--- config.mk ---
export PLATFORM = ihp-sg13g2
export DESIGN_NAME = ticket_ctrl
export DESIGN_NICKNAME = d
export VERILOG_FILES = /design/src/rtl/ticket_pkg.sv /design/src/rtl/ticket_coin_acc.sv /design/src/rtl/ticket_ctrl.sv
export SDC_FILE = /design/constraint.sdc
export NUM_CORES = 1
export LEC_CHECK = 0
export BUFFER_PORTS_ARGS = -buffer_cell sg13g2_buf_2
export CORE_ASPECT_RATIO = 1.75
export CORE_MARGIN = 20
export CORE_UTILIZATION = 35
export CTS_CLUSTER_DIAMETER = 50
export DETAILED_ROUTE_END_ITERATION = 6
export SLEW_MARGIN = 20
export SYNTH_ARGS = -nofsm -noshare
export SYNTH_HDL_FRONTEND = slang
export SYNTH_SLANG_ARGS = --single-unit
--- constraint.sdc ---
create_clock -name clk -period 2.9 [get_ports clk]
set_input_delay 0.87 -clock clk [delete_from_list [all_inputs] [get_ports clk]]
set_output_delay 0.87 -clock clk [all_outputs]
set_load 0.02 [all_outputs]
--- src/rtl/ticket_pkg.sv ---
// Shared definitions for the ticket vending controller: state codes, fares,
// coin values and the fare x quantity helper.
package ticket_pkg;

  typedef enum logic [2:0] {
    ST_IDLE     = 3'd0,
    ST_SELECT   = 3'd1,
    ST_PAY      = 3'd2,
    ST_DISPENSE = 3'd3,
    ST_CHANGE   = 3'd4
  } state_t;

  localparam logic [7:0] FARE_ZONE1 = 8'd10;
  localparam logic [7:0] FARE_ZONE2 = 8'd20;
  localparam logic [7:0] FARE_ZONE3 = 8'd30;
  localparam logic [7:0] FARE_ZONE4 = 8'd40;

  localparam logic [7:0] COIN_5  = 8'd5;
  localparam logic [7:0] COIN_10 = 8'd10;
  localparam logic [7:0] COIN_20 = 8'd20;
  localparam logic [7:0] COIN_50 = 8'd50;

  function automatic logic [7:0] coin_value(input logic [1:0] sel);
    logic [7:0] v;
    case (sel)
      2'b00:   v = COIN_5;
      2'b01:   v = COIN_10;
      2'b10:   v = COIN_20;
      default: v = COIN_50;
    endcase
    return v;
  endfunction

  function automatic logic [7:0] fare_of(input logic [2:0] zone);
    logic [7:0] f;
    case (zone)
      3'd1:    f = FARE_ZONE1;
      3'd2:    f = FARE_ZONE2;
      3'd3:    f = FARE_ZONE3;
      3'd4:    f = FARE_ZONE4;
      default: f = 8'd0;
    endcase
    return f;
  endfunction

  // Large selections (zone 4 with qty above 6) exceed 8 bits; clamp to 255
  // so the fare can still be met by a full credit register.
  function automatic logic [7:0] total_of(input logic [2:0] zone, input logic [2:0] qty);
    logic [10:0] prod;
    prod = {3'b000, fare_of(zone)} * {8'b0000_0000, qty};
    return (prod > 11'd255) ? 8'hFF : prod[7:0];
  endfunction

endpackage

--- src/rtl/ticket_coin_acc.sv ---
// Credit accumulator: decodes the coin, refuses coins that would overflow
// the 8-bit credit, and pulses coin_reject for every refused coin.
module ticket_coin_acc
  import ticket_pkg::*;
(
  input  logic       clk,
  input  logic       rst,
  input  logic       coin_valid,
  input  logic [1:0] coin_sel,
  input  logic       accept_en,
  input  logic       clear,
  output logic       accept,
  output logic [7:0] credit,
  output logic       coin_reject
);

  logic [7:0] value;
  logic [8:0] sum;
  logic [7:0] credit_reg;
  logic       coin_reject_reg;

  assign value  = coin_value(coin_sel);
  assign sum    = {1'b0, credit_reg} + {1'b0, value};
  assign accept = coin_valid && accept_en && !sum[8];

  always_ff @(posedge clk or posedge rst) begin
    if (rst) begin
      credit_reg      <= 8'd0;
      coin_reject_reg <= 1'b0;
    end else begin
      coin_reject_reg <= coin_valid && !accept;
      if (clear)
        credit_reg <= 8'd0;
      else if (accept)
        credit_reg <= sum[7:0];
    end
  end

  assign credit      = credit_reg;
  assign coin_reject = coin_reject_reg;

endmodule

--- src/rtl/ticket_ctrl.sv ---
// Ticket vending controller: zone/quantity selection, payment, ticket
// dispensing and change/refund, driven by scanned keys and coin strobes.
module ticket_ctrl
  import ticket_pkg::*;
#(
  parameter int MAX_QTY = 4
) (
  input  logic       clk,
  input  logic       rst,
  input  logic       key_rdy,
  input  logic [7:0] key_code,
  input  logic       coin_valid,
  input  logic [1:0] coin_sel,
  output logic [2:0] state,
  output logic [7:0] total,
  output logic [7:0] credit,
  output logic       coin_reject,
  output logic       key_err,
  output logic       ticket_out,
  output logic       change_valid,
  output logic [7:0] change_amt
);

  localparam logic [2:0] QTY_MAX = 3'(MAX_QTY);

  state_t     state_reg, state_next;
  logic [2:0] zone_reg, zone_next;
  logic [2:0] qty_reg, qty_next;
  logic [2:0] cnt_reg, cnt_next;
  logic       refund_reg, refund_next;
  logic [7:0] total_reg;
  logic       key_err_reg;

  logic       key_ok, zone_key, qty_key, cancel_key;
  logic [2:0] zone_sel;
  logic       coin_en, coin_accept, credit_clear;

  // A key is usable only when exactly one of the six defined bits is set.
  assign key_ok     = key_rdy && (key_code[7:6] == 2'b00) && $onehot(key_code[5:0]);
  assign zone_key   = key_ok && (key_code[3:0] != 4'b0000);
  assign qty_key    = key_ok && key_code[4];
  assign cancel_key = key_ok && key_code[5];

  always_comb begin
    zone_sel = 3'd4;
    if (key_code[0])      zone_sel = 3'd1;
    else if (key_code[1]) zone_sel = 3'd2;
    else if (key_code[2]) zone_sel = 3'd3;
  end

  ticket_coin_acc u_coin_acc (
    .clk        (clk),
    .rst        (rst),
    .coin_valid (coin_valid),
    .coin_sel   (coin_sel),
    .accept_en  (coin_en),
    .clear      (credit_clear),
    .accept     (coin_accept),
    .credit     (credit),
    .coin_reject(coin_reject)
  );

  always_comb begin
    state_next   = state_reg;
    zone_next    = zone_reg;
    qty_next     = qty_reg;
    cnt_next     = cnt_reg;
    refund_next  = refund_reg;
    coin_en      = 1'b0;
    credit_clear = 1'b0;
    case (state_reg)
      ST_IDLE: begin
        if (zone_key) begin
          zone_next  = zone_sel;
          qty_next   = 3'd1;
          state_next = ST_SELECT;
        end
      end
      ST_SELECT: begin
        if (cancel_key) begin
          zone_next  = 3'd0;
          qty_next   = 3'd0;
          state_next = ST_IDLE;
        end else begin
          coin_en = 1'b1;
          if (zone_key) zone_next = zone_sel;
          if (qty_key)  qty_next  = (qty_reg >= QTY_MAX) ? 3'd1 : qty_reg + 3'd1;
          if (coin_accept) state_next = ST_PAY;
        end
      end
      ST_PAY: begin
        // Cancel takes priority over a coin arriving in the same cycle.
        if (cancel_key) begin
          refund_next = 1'b1;
          state_next  = ST_CHANGE;
        end else begin
          coin_en = 1'b1;
          if (credit >= total_reg) begin
            cnt_next   = 3'd1;
            state_next = ST_DISPENSE;
          end
        end
      end
      ST_DISPENSE: begin
        if (cnt_reg >= qty_reg) begin
          refund_next = 1'b0;
          state_next  = ST_CHANGE;
        end else begin
          cnt_next = cnt_reg + 3'd1;
        end
      end
      ST_CHANGE: begin
        credit_clear = 1'b1;
        zone_next    = 3'd0;
        qty_next     = 3'd0;
        refund_next  = 1'b0;
        state_next   = ST_IDLE;
      end
      default: state_next = ST_IDLE;
    endcase
  end

  always_ff @(posedge clk or posedge rst) begin
    if (rst) begin
      state_reg   <= ST_IDLE;
      zone_reg    <= 3'd0;
      qty_reg     <= 3'd0;
      cnt_reg     <= 3'd0;
      refund_reg  <= 1'b0;
      total_reg   <= 8'd0;
      key_err_reg <= 1'b0;
    end else begin
      state_reg   <= state_next;
      zone_reg    <= zone_next;
      qty_reg     <= qty_next;
      cnt_reg     <= cnt_next;
      refund_reg  <= refund_next;
      total_reg   <= total_of(zone_next, qty_next);
      key_err_reg <= key_rdy && !key_ok;
    end
  end

  assign state        = state_reg;
  assign total        = total_reg;
  assign key_err      = key_err_reg;
  assign ticket_out   = (state_reg == ST_DISPENSE);
  assign change_valid = (state_reg == ST_CHANGE);
  assign change_amt   = !change_valid ? 8'd0 : (refund_reg ? credit : credit - total_reg);

endmodule

# Word level (Yosys, flattened, before mapping)
# Cells that the tools add are included.
# totals
word_cells	100
out_inout_bits	31
ff_bits	31
# classes
magnitude_cmp	4
reduce_logical	23
n_mul	1
eq_ne	19
addsub	9
mux	35
# ops
op	count
two-way mux 3 bit	18
two-way mux 8 bit	5
case mux 6 bit (4 select lines)	1
case mux 3 bit (3 select lines)	2
case mux 6 bit (3 select lines)	1
== test 3 x 2 -> 1 bit (second input constant)	4
case mux 3 bit (4 select lines)	1
> comparator 11 x 8 -> 1 bit (second input constant)	1
multiplier 8 x 3 -> 11 bit	1
!= test 2 bit (second input constant)	5
adder 8 x 6 -> 9 bit	1
== test 3 x 1 -> 1 bit (second input constant)	3
logical AND 1 bit	9
>= comparator 8 bit	1
AND reduction 4 bit	2
subtractor 8 bit	1
adder 1 x 1 -> 2 bit	3
adder 3 x 1 -> 3 bit (second input constant)	2
== test 3 bit (second input constant)	2
case mux 3 bit (2 select lines)	1
two-way mux 1 bit	5
logical NOT 2 bit	2
nonzero test 2 bit	2
nonzero test 4 bit	1
other kinds (15)	17

# Longest topological paths before layout
# Gate-level depths: netlist of run 1.
# logic_depth
word_depth	14
ltp_mapped	11

# Cells and area by module
# From an unflattened synthesis of run 1, not the netlist that was laid out.
# unflattened
hier_cells	360
area_unflattened_um2	4717.1
# modules_own_cells
mod	instances	area_per_inst_um2	cells_per_inst	seq_area_each_um2
ticket_ctrl	1	3472.5	273	1077.8
ticket_coin_acc	1	1244.6	87	440.9

# Least setup slack after synthesis of run 1
# Ideal clock, no wire load.
# synth_path
path_kind	register to output
from	reg u_coin_acc.credit_reg[0] (netlist: u_coin_acc.credit[0])
to	out change_amt[6]
setup_slack_ns	0.580
required_ns	2.030
path_stages_with_launch	10
n_path_buf	1
t_arrival_ns	1.450
path_cell_list	dfrbpq_1 buf_1 nor2b_1 a221oi_1 or4_1 a221oi_1 nor3_1 nor3_1 xnor2_1 nor2_1
# synth_between
elab_chain_len	3
# synth_rtl
element	line_no	text
start, declared	ticket_coin_acc.sv:19	logic [7:0] credit_reg;
start signal, assigned	ticket_coin_acc.sv:35	credit_reg <= sum[7:0];
subtractor 8 bit	ticket_ctrl.sv:148	assign change_amt = !change_valid ? 8'd0 : (refund_reg ? credit : credit - total_reg);
two-way mux 8 bit (2 in series)	ticket_ctrl.sv:148	
end, declared	ticket_ctrl.sv:21	output logic [7:0] change_amt
# Every way passes these cells.

# Final worst setup path of run 1
# layout_path
from	reg total_reg[0] (netlist: total[0])
to	out change_amt[6]
# layout_between
elab_chain_len	3
# layout_rtl
element	line_no	text
start, declared	ticket_ctrl.sv:31	logic [7:0] total_reg;
start signal, assigned	ticket_ctrl.sv:138	total_reg <= total_of(zone_next, qty_next);
subtractor 8 bit	ticket_ctrl.sv:148	
two-way mux 8 bit (2 in series)	ticket_ctrl.sv:148	
# Every way passes these cells.

==> results of run 1 <==
per-stage QoR:
| stage | worst slack [ns] | utilization | total power [mW] |
|---|---|---|---|
| global route | 0.140 | 0.390 | 2.18 |
| floorplan | 0.580 | - | 1.46 |
| detailed placement | 0.253 | 0.375 | 1.69 |
| finish | 0.322 | 0.390 | 2.04 |
| CTS | 0.313 | 0.390 | 2.05 |
| global placement | 0.305 | 0.375 | 1.67 |
cell families (layout without fill, tap and decap cells):
kind of cell	Yosys count	after routing	share of synthesized area
AOI/OAI and AO/OA	115	115	0.226
xor gates and xnor gates	16	16	0.0443
buffers and inverters	61	112	0.104
DFF	31	31	0.290
muxes	7	7	0.0246
and+or+nand+nor	179	179	0.311
worst paths after layout:
check	endpoint	slack, ns	cells past startpoint
worst min register to register	cnt_reg[2]	0.31	2
max in group asynchronous	cnt_reg[2]	1.36	4
worst max register to register	total[2]	1.04	8
worst min-delay path	cnt_reg[2]	0.31	2
min in group asynchronous	u_coin_acc.credit[2]	1.03	2
worst max-delay path	change_amt[6]	0.32	9
cell usage after synthesis, drive strengths merged:
library cell   n  area share
nor4           7       0.015
o21ai         47       0.081
a22oi         13       0.027
nand4          9       0.019
nor3          11       0.020
dfrbpq        31        0.29
nand2b        16       0.029
nand3          9       0.016
a21oi         29       0.050
inv           30       0.035
xor2           1      0.0028
or2            6       0.011
nor2          40       0.056
xnor2         15       0.042
nor2b         15       0.026
or4            4       0.012
and2          12       0.021
and4           3      0.0083
or3            5       0.012
buf           31       0.069
a21o          14       0.034
a221oi        12       0.033
mux2           7       0.025
nand2         34       0.047
and3           3      0.0073
nand3b         5       0.012
report_power, final:
| part | switching, mW | internal, mW |
|---|---|---|
| Sequential | 0.0763 | 0.730 |
| Clock | 0.124 | 0.228 |
| Combinational | 0.555 | 0.326 |
layout make-up:
type | count | area, um2
inverter | 30 | 183
sequential | 31 | 1520
timing repair buffer | 72 | 611
multi-input combinational | 317 | 3170
clock inverter | 1 | 5.44
fill | 971 | 8930
clock buffer | 9 | 212
cell usage in the layout (no fill, tap or decap), drive strengths merged, types with 5 or more instances in the layout:
cell type	instances
nand3b	5
dfrbpq	31
nand2b	16
nor2	40
nand2	34
a22oi	13
a21o	14
a21oi	29
nand4	9
buf	81
nor4	7
nand3	9
mux2	7
nor2b	15
and2	12
or2	6
a221oi	12
xnor2	15
or3	5
nor3	11
inv	31
o21ai	47
routing by layer:
metal / wire length [um] / up-vias / track usage
Metal3: 4020 / 106 / 0.0711
Metal5: 0 / - / 0
Metal1: - / 1550 / -
Metal2: 6940 / 1326 / 0.185
Metal4: 604 / 0 / 0.00191
tightest hold or removal path: stages (launching register included):
cell	delay [ns]
dfrbpq_1	0.16
inv_1	0.05
a22oi_1	0.05
==> flow_summary.json, run 1 <==
{
  "status": "complete, no violations",
  "crit_path_frequent_cell": "o21ai_1",
  "cpLargestDelayFamily": "simple AND/OR/NAND/NOR gates",
  "synth-warning-count": 1,
  "drive_gt1_frac": 0.146,
  "min_from": "cnt_reg[2]",
  "root_buffer": "buf_8",
  "ant_nets": 0,
  "coreArea_um2": 14600,
  "stdcell_area_um2": 5700,
  "cts-hold-fix-buffers": 0,
  "path_max_fanout": 4,
  "hp-class": "reg2reg",
  "grt_usage": 0.0610,
  "irDropWorstVdd_mv": 2.43,
  "max_freq_ghz": 0.388,
  "crit_type": "reg2out",
  "rows": 42,
  "fin_crit_ns": 2.58,
  "cts_setup_buffers": 0,
  "clk-insertion-delay-late_ns": 0.17,
  "path_cells": "nor2b_1, a221oi_1, nor4_1, o21ai_1, o21ai_1, nor3_1, xnor2_1, nor2_1, buf_2",
  "viasPerCell": 6.48,
  "grt_overflow_total": 0,
  "max-slew-margin-rel": 0.806,
  "synth.ff_latch_count": 31,
  "setup_viol": 0,
  "initial_core_util": 0.358,
  "synth.avg_cell_area_um2": 12.8,
  "worstMarginPinSlew_ns": 0.486,
  "yosysSeqAreaShare": 0.290,
  "syn-cell-area_um2": 5240,
  "grt_pass1_vias": 2733,
  "p_leak_nw": 576,
  "cts_buffers": 9,
  "dpl.hpwl_mm": 9.50,
  "diodes": 0,
  "antenna_found_initial": 0,
  "syn_nets": 423,
  "slew_viol_final": 0,
  "cts.sinks": 31,
  "dieWidth_um": 132,
  "crit_buf_inv": 1,
  "startpoint": "total[0]",
  "dieArea_um2": 26700,
  "h-tree-depth": 3,
  "clk_pin_slew_ns": 0.03,
  "placed_cells": 450,
  "wire_per_inst_um": 25.1,
  "cp_slowest_stage_delay_ns": 0.32,
  "drt_iter0_drc": 169,
  "final_cells": 460,
  "wl_mm": 11.6,
  "drv_fanout": 0,
  "maxCapViolations": 0,
  "clock_skew_ns": 0.00454,
  "area_growth_pct": 8.90,
  "tritoncts": "built",
  "finalNetCount": 475,
  "clockBufferDepth": 2,
  "cp_data_arrival_time_ns": 1.71,
  "place_area_um2": 5490,
  "synthCells": 409,
  "ctsResizeCount": 0,
  "pwr_density_cell_nw_per_um2": 358,
  "tap_cells": 0,
  "yosysUniqueCellTypes": 40,
  "tns_ns": 0,
  "grt_pass1_wl_mm": 18.2,
  "die_h_um": 202,
  "grt_max_degree": 9,
  "worst_ep_required_time_ns": 2.03,
  "critical-path-slowest-cell": "nor4_1",
  "cp-end-kind": "primary output",
  "min_period_over_period": 0.889,
  "cp-start-kind": "flip-flop",
  "r2r-start": "state[1]",
  "gp_congestion": 0.495,
  "io-pin-count": 45,
  "dr.pass1.iters": 4,
  "final_hold_viol_count": 0,
  "portBuffers": 44,
  "rsz0062_at_grt": "false",
  "drc": 0,
  "dr_total_vias": 2982,
  "hold_ws_ns": 0.306
}
Note: power is estimated with default switching activity, not from simulation.
==> run 2: changes to the inputs <==
--- a/config.mk
+++ b/config.mk
@@ -5,6 +5,7 @@
 export SDC_FILE = /design/constraint.sdc
 export NUM_CORES = 1
 export LEC_CHECK = 0
+export ABC_AREA = 1
 export BUFFER_PORTS_ARGS = -buffer_cell sg13g2_buf_2
 export CORE_ASPECT_RATIO = 1.75
 export CORE_MARGIN = 20
==> run 2 against run 1 <==
  * Die area shrank 13%
  * Clock skew shrank 0.0015 ns
  * Non-clock buffer count shrank 17
  * Global-route usage shrank 0.62 points
  * Sequential share of layout area grew 3.7 points
  * Critical path depth grew 6
  * Critical path type unchanged
  * Setup slack lost 0.076 ns
  * Via count shrank 18%
  * Synthesized area shrank 17%
  * Combinational power shrank 14%
  * Sequential power grew 6.1%
  * Register-to-register slack lost 0.06 ns
==> flow_summary.json, run 2 <==
{
  "rows": 38,
  "slew_viol_final": 0,
  "worstMarginPinSlew_ns": 0.280,
  "tap_cells": 0,
  "synthCells": 363,
  "crit_buf_inv": 1,
  "viasPerCell": 5.74,
  "synthFlopType": "dfrbpq_1",
  "portBuffers": 44,
  "root_buffer": "buf_8",
  "p_leak_nw": 455,
  "synth_area_leaders": "dfrbpq_1 35%, nand2_1 12%, inv_1 7.2%, o21ai_1 6.1%, nand3_1 5.9%",
  "synth_common_cells": "69 x nand2_1, 57 x inv_1, 31 x dfrbpq_1",
  "clk_pin_slew_ns": 0.02,
  "synthDominantAreaCellType": "dfrbpq_1",
  "status": "complete, no violations",
  "critical-path-slowest-cell": "dfrbpq_1",
  "crit_path_frequent_cell": "o21ai_1",
  "cts.sinks": 31,
  "path_cells": "xnor2_1, o21ai_1, o21ai_1, nand2_1, o21ai_1, nand2_1, o21ai_1, nand2_1, o21ai_1, nand2_1, o21ai_1, a21oi_1, xnor2_1, a21oi_1, buf_2",
  "io-pin-count": 45,
  "clockBufferDepth": 2,
  "hp-class": "reg2reg",
  "grt_pass1_wl_mm": 14.4,
  "synth_most_common_cell": "nand2_1",
  "gp_congestion": 0.520,
  "final_hold_viol_count": 0,
  "setup_viol": 0,
  "cp_slowest_stage_delay_ns": 0.21,
  "wl_mm": 8.74,
  "dpl.hpwl_mm": 7.29,
  "drive_gt1_frac": 0.197,
  "drt_iter0_drc": 166,
  "drc": 0,
  "cts_buffers": 9,
  "metal2_usage": 0.160,
  "dieArea_um2": 23200,
  "cp-start-kind": "flip-flop",
  "grt_overflow_total": 0,
  "worst_r2r_path_depth": 17,
  "area_growth_pct": 15.8,
  "maxCapViolations": 0,
  "clock_skew_ns": 0.00301,
  "tritoncts": "built",
  "grt.busiest_layer": "Metal2",
  "max_freq_ghz": 0.377,
  "max-slew-margin-rel": 0.888,
  "cts-hold-fix-buffers": 0,
  "placed_cells": 413,
  "cp-end-kind": "primary output",
  "wire_per_inst_um": 20.5,
  "drv_fanout": 0,
  "worstSetupPathDepth": 15,
  "dr_total_vias": 2447,
  "cp_data_arrival_time_ns": 1.78,
  "n_fill_cell": 780,
  "coreArea_um2": 12000,
  "dieWidth_um": 124,
  "use_metal4": 0,
  "grt_usage": 0.0548,
  "tns_ns": 0,
  "path_max_fanout": 3,
  "synth.avg_cell_area_um2": 11.9,
  "dr.pass1.iters": 4,
  "yosysSeqAreaShare": 0.351,
  "place_area_um2": 4770,
  "syn_nets": 377,
  "finalNetCount": 441,
  "crit_type": "reg2out",
  "hold_depth": 2,
  "pwr_density_cell_nw_per_um2": 391,
  "cpLargestDelayFamily": "compound AO/OA/AOI/OAI gates",
  "yosysUniqueCellTypes": 24,
  "final_cell_mix": "69 x nand2_1, 58 x inv_1, 44 x buf_2",
  "synth.ff_latch_count": 31,
  "worst_ep_required_time_ns": 2.03,
  "synth-warning-count": 1,
  "clk-insertion-delay-late_ns": 0.17,
  "irDropWorstVdd_mv": 3.11,
  "grt_pass1_vias": 2309,
  "fin_crit_ns": 2.65,
  "final_cells": 426,
  "antenna_found_initial": 0,
  "stdcell_area_um2": 5010,
  "metal3_usage": 0.0722,
  "ant_nets": 0,
  "initial_core_util": 0.361,
  "rsz0062_at_grt": "false",
  "final_core_util": 0.418,
  "synth_top_area_frac": 0.351,
  "hold_ws_ns": 0.334,
  "min_period_over_period": 0.915,
  "layout_commonest_cell": "nand2_1",
  "h-tree-depth": 3,
  "syn-cell-area_um2": 4330,
  "grt_max_degree": 9,
  "die_h_um": 187,
  "diodes": 0
}
-- run 2: changes by cell type in the layout (fill, tap and decap cells not counted), moves of 10 or more --
cell,previous run,this run
nand2_1,34,69
inv_1,28,58
nand3_1,9,28
o21ai_1,47,29
nand2_2,0,17
buf_1,26,11
a21o_1,14,0
nor2_1,39,26
a22oi_1,13,3
and2_1,11,1
-- run 2: what timing repair did --
item	in CTS	in global routing
setup buffers	0	3
resized for setup	0	0
setup endpoints to repair	0	2
-- run 2: worst paths after layout --
check | start | end | slack, ns
setup / recovery | total[1] | change_amt[7] | 0.25
hold / removal | cnt_reg[0] | cnt_reg[0] | 0.33
setup reg to reg | total[1] | cnt_reg[0] | 0.98
hold reg to reg | cnt_reg[0] | cnt_reg[0] | 0.33
max in group asynchronous | rst | cnt_reg[0] | 1.29
min in group asynchronous | rst | u_coin_acc.credit[1] | 1.08
-- run 2: where the power goes --
group	switching, mW	internal, mW
registers	0.0988	0.756
clock network	0.117	0.228
logic	0.465	0.291
total	0.682	1.27
-- run 2: routing by layer --
| metal | routed length (um) | vias up |
|---|---|---|
| Metal1 | - | 1321 |
| Metal2 | 5120 | 1086 |
| Metal3 | 3400 | 40 |
| Metal4 | 222 | 0 |
| Metal5 | 0 | - |
-- run 2: final cells by class --
class / instances / area [um2] / share of cell area
clock inverter: 1 / 5.44 / 0.00109
multi-input combinational: 270 / 2460 / 0.492
sequential: 31 / 1520 / 0.303
timing repair buffer: 55 / 479 / 0.0956
clock buffer: 9 / 212 / 0.0424
inverter: 60 / 332 / 0.0663
-- run 2: worst min-delay path, cell delays in order, from the launching register on --
cell      delay, ns
dfrbpq_1       0.20
nand2_1        0.05
o21ai_1        0.04
-- run 2: per-stage QoR --
step / power (mW) / setup WS (ns)
6_report: 1.96 / 0.246
5_1_grt: 2.09 / 0.0172
4_1_cts: 1.96 / 0.191
3_5_place_dp: 1.61 / 0.115
3_3_place_gp: 1.59 / 0.165
2_1_floorplan: 1.38 / 0.525
-- run 2: logic make-up after synthesis --
group / Yosys count / synth area share
compound gates: 62 / 0.135
xor+xnor: 16 / 0.0536
buf+inv: 62 / 0.0801
flops: 31 / 0.351
simple gates: 192 / 0.381
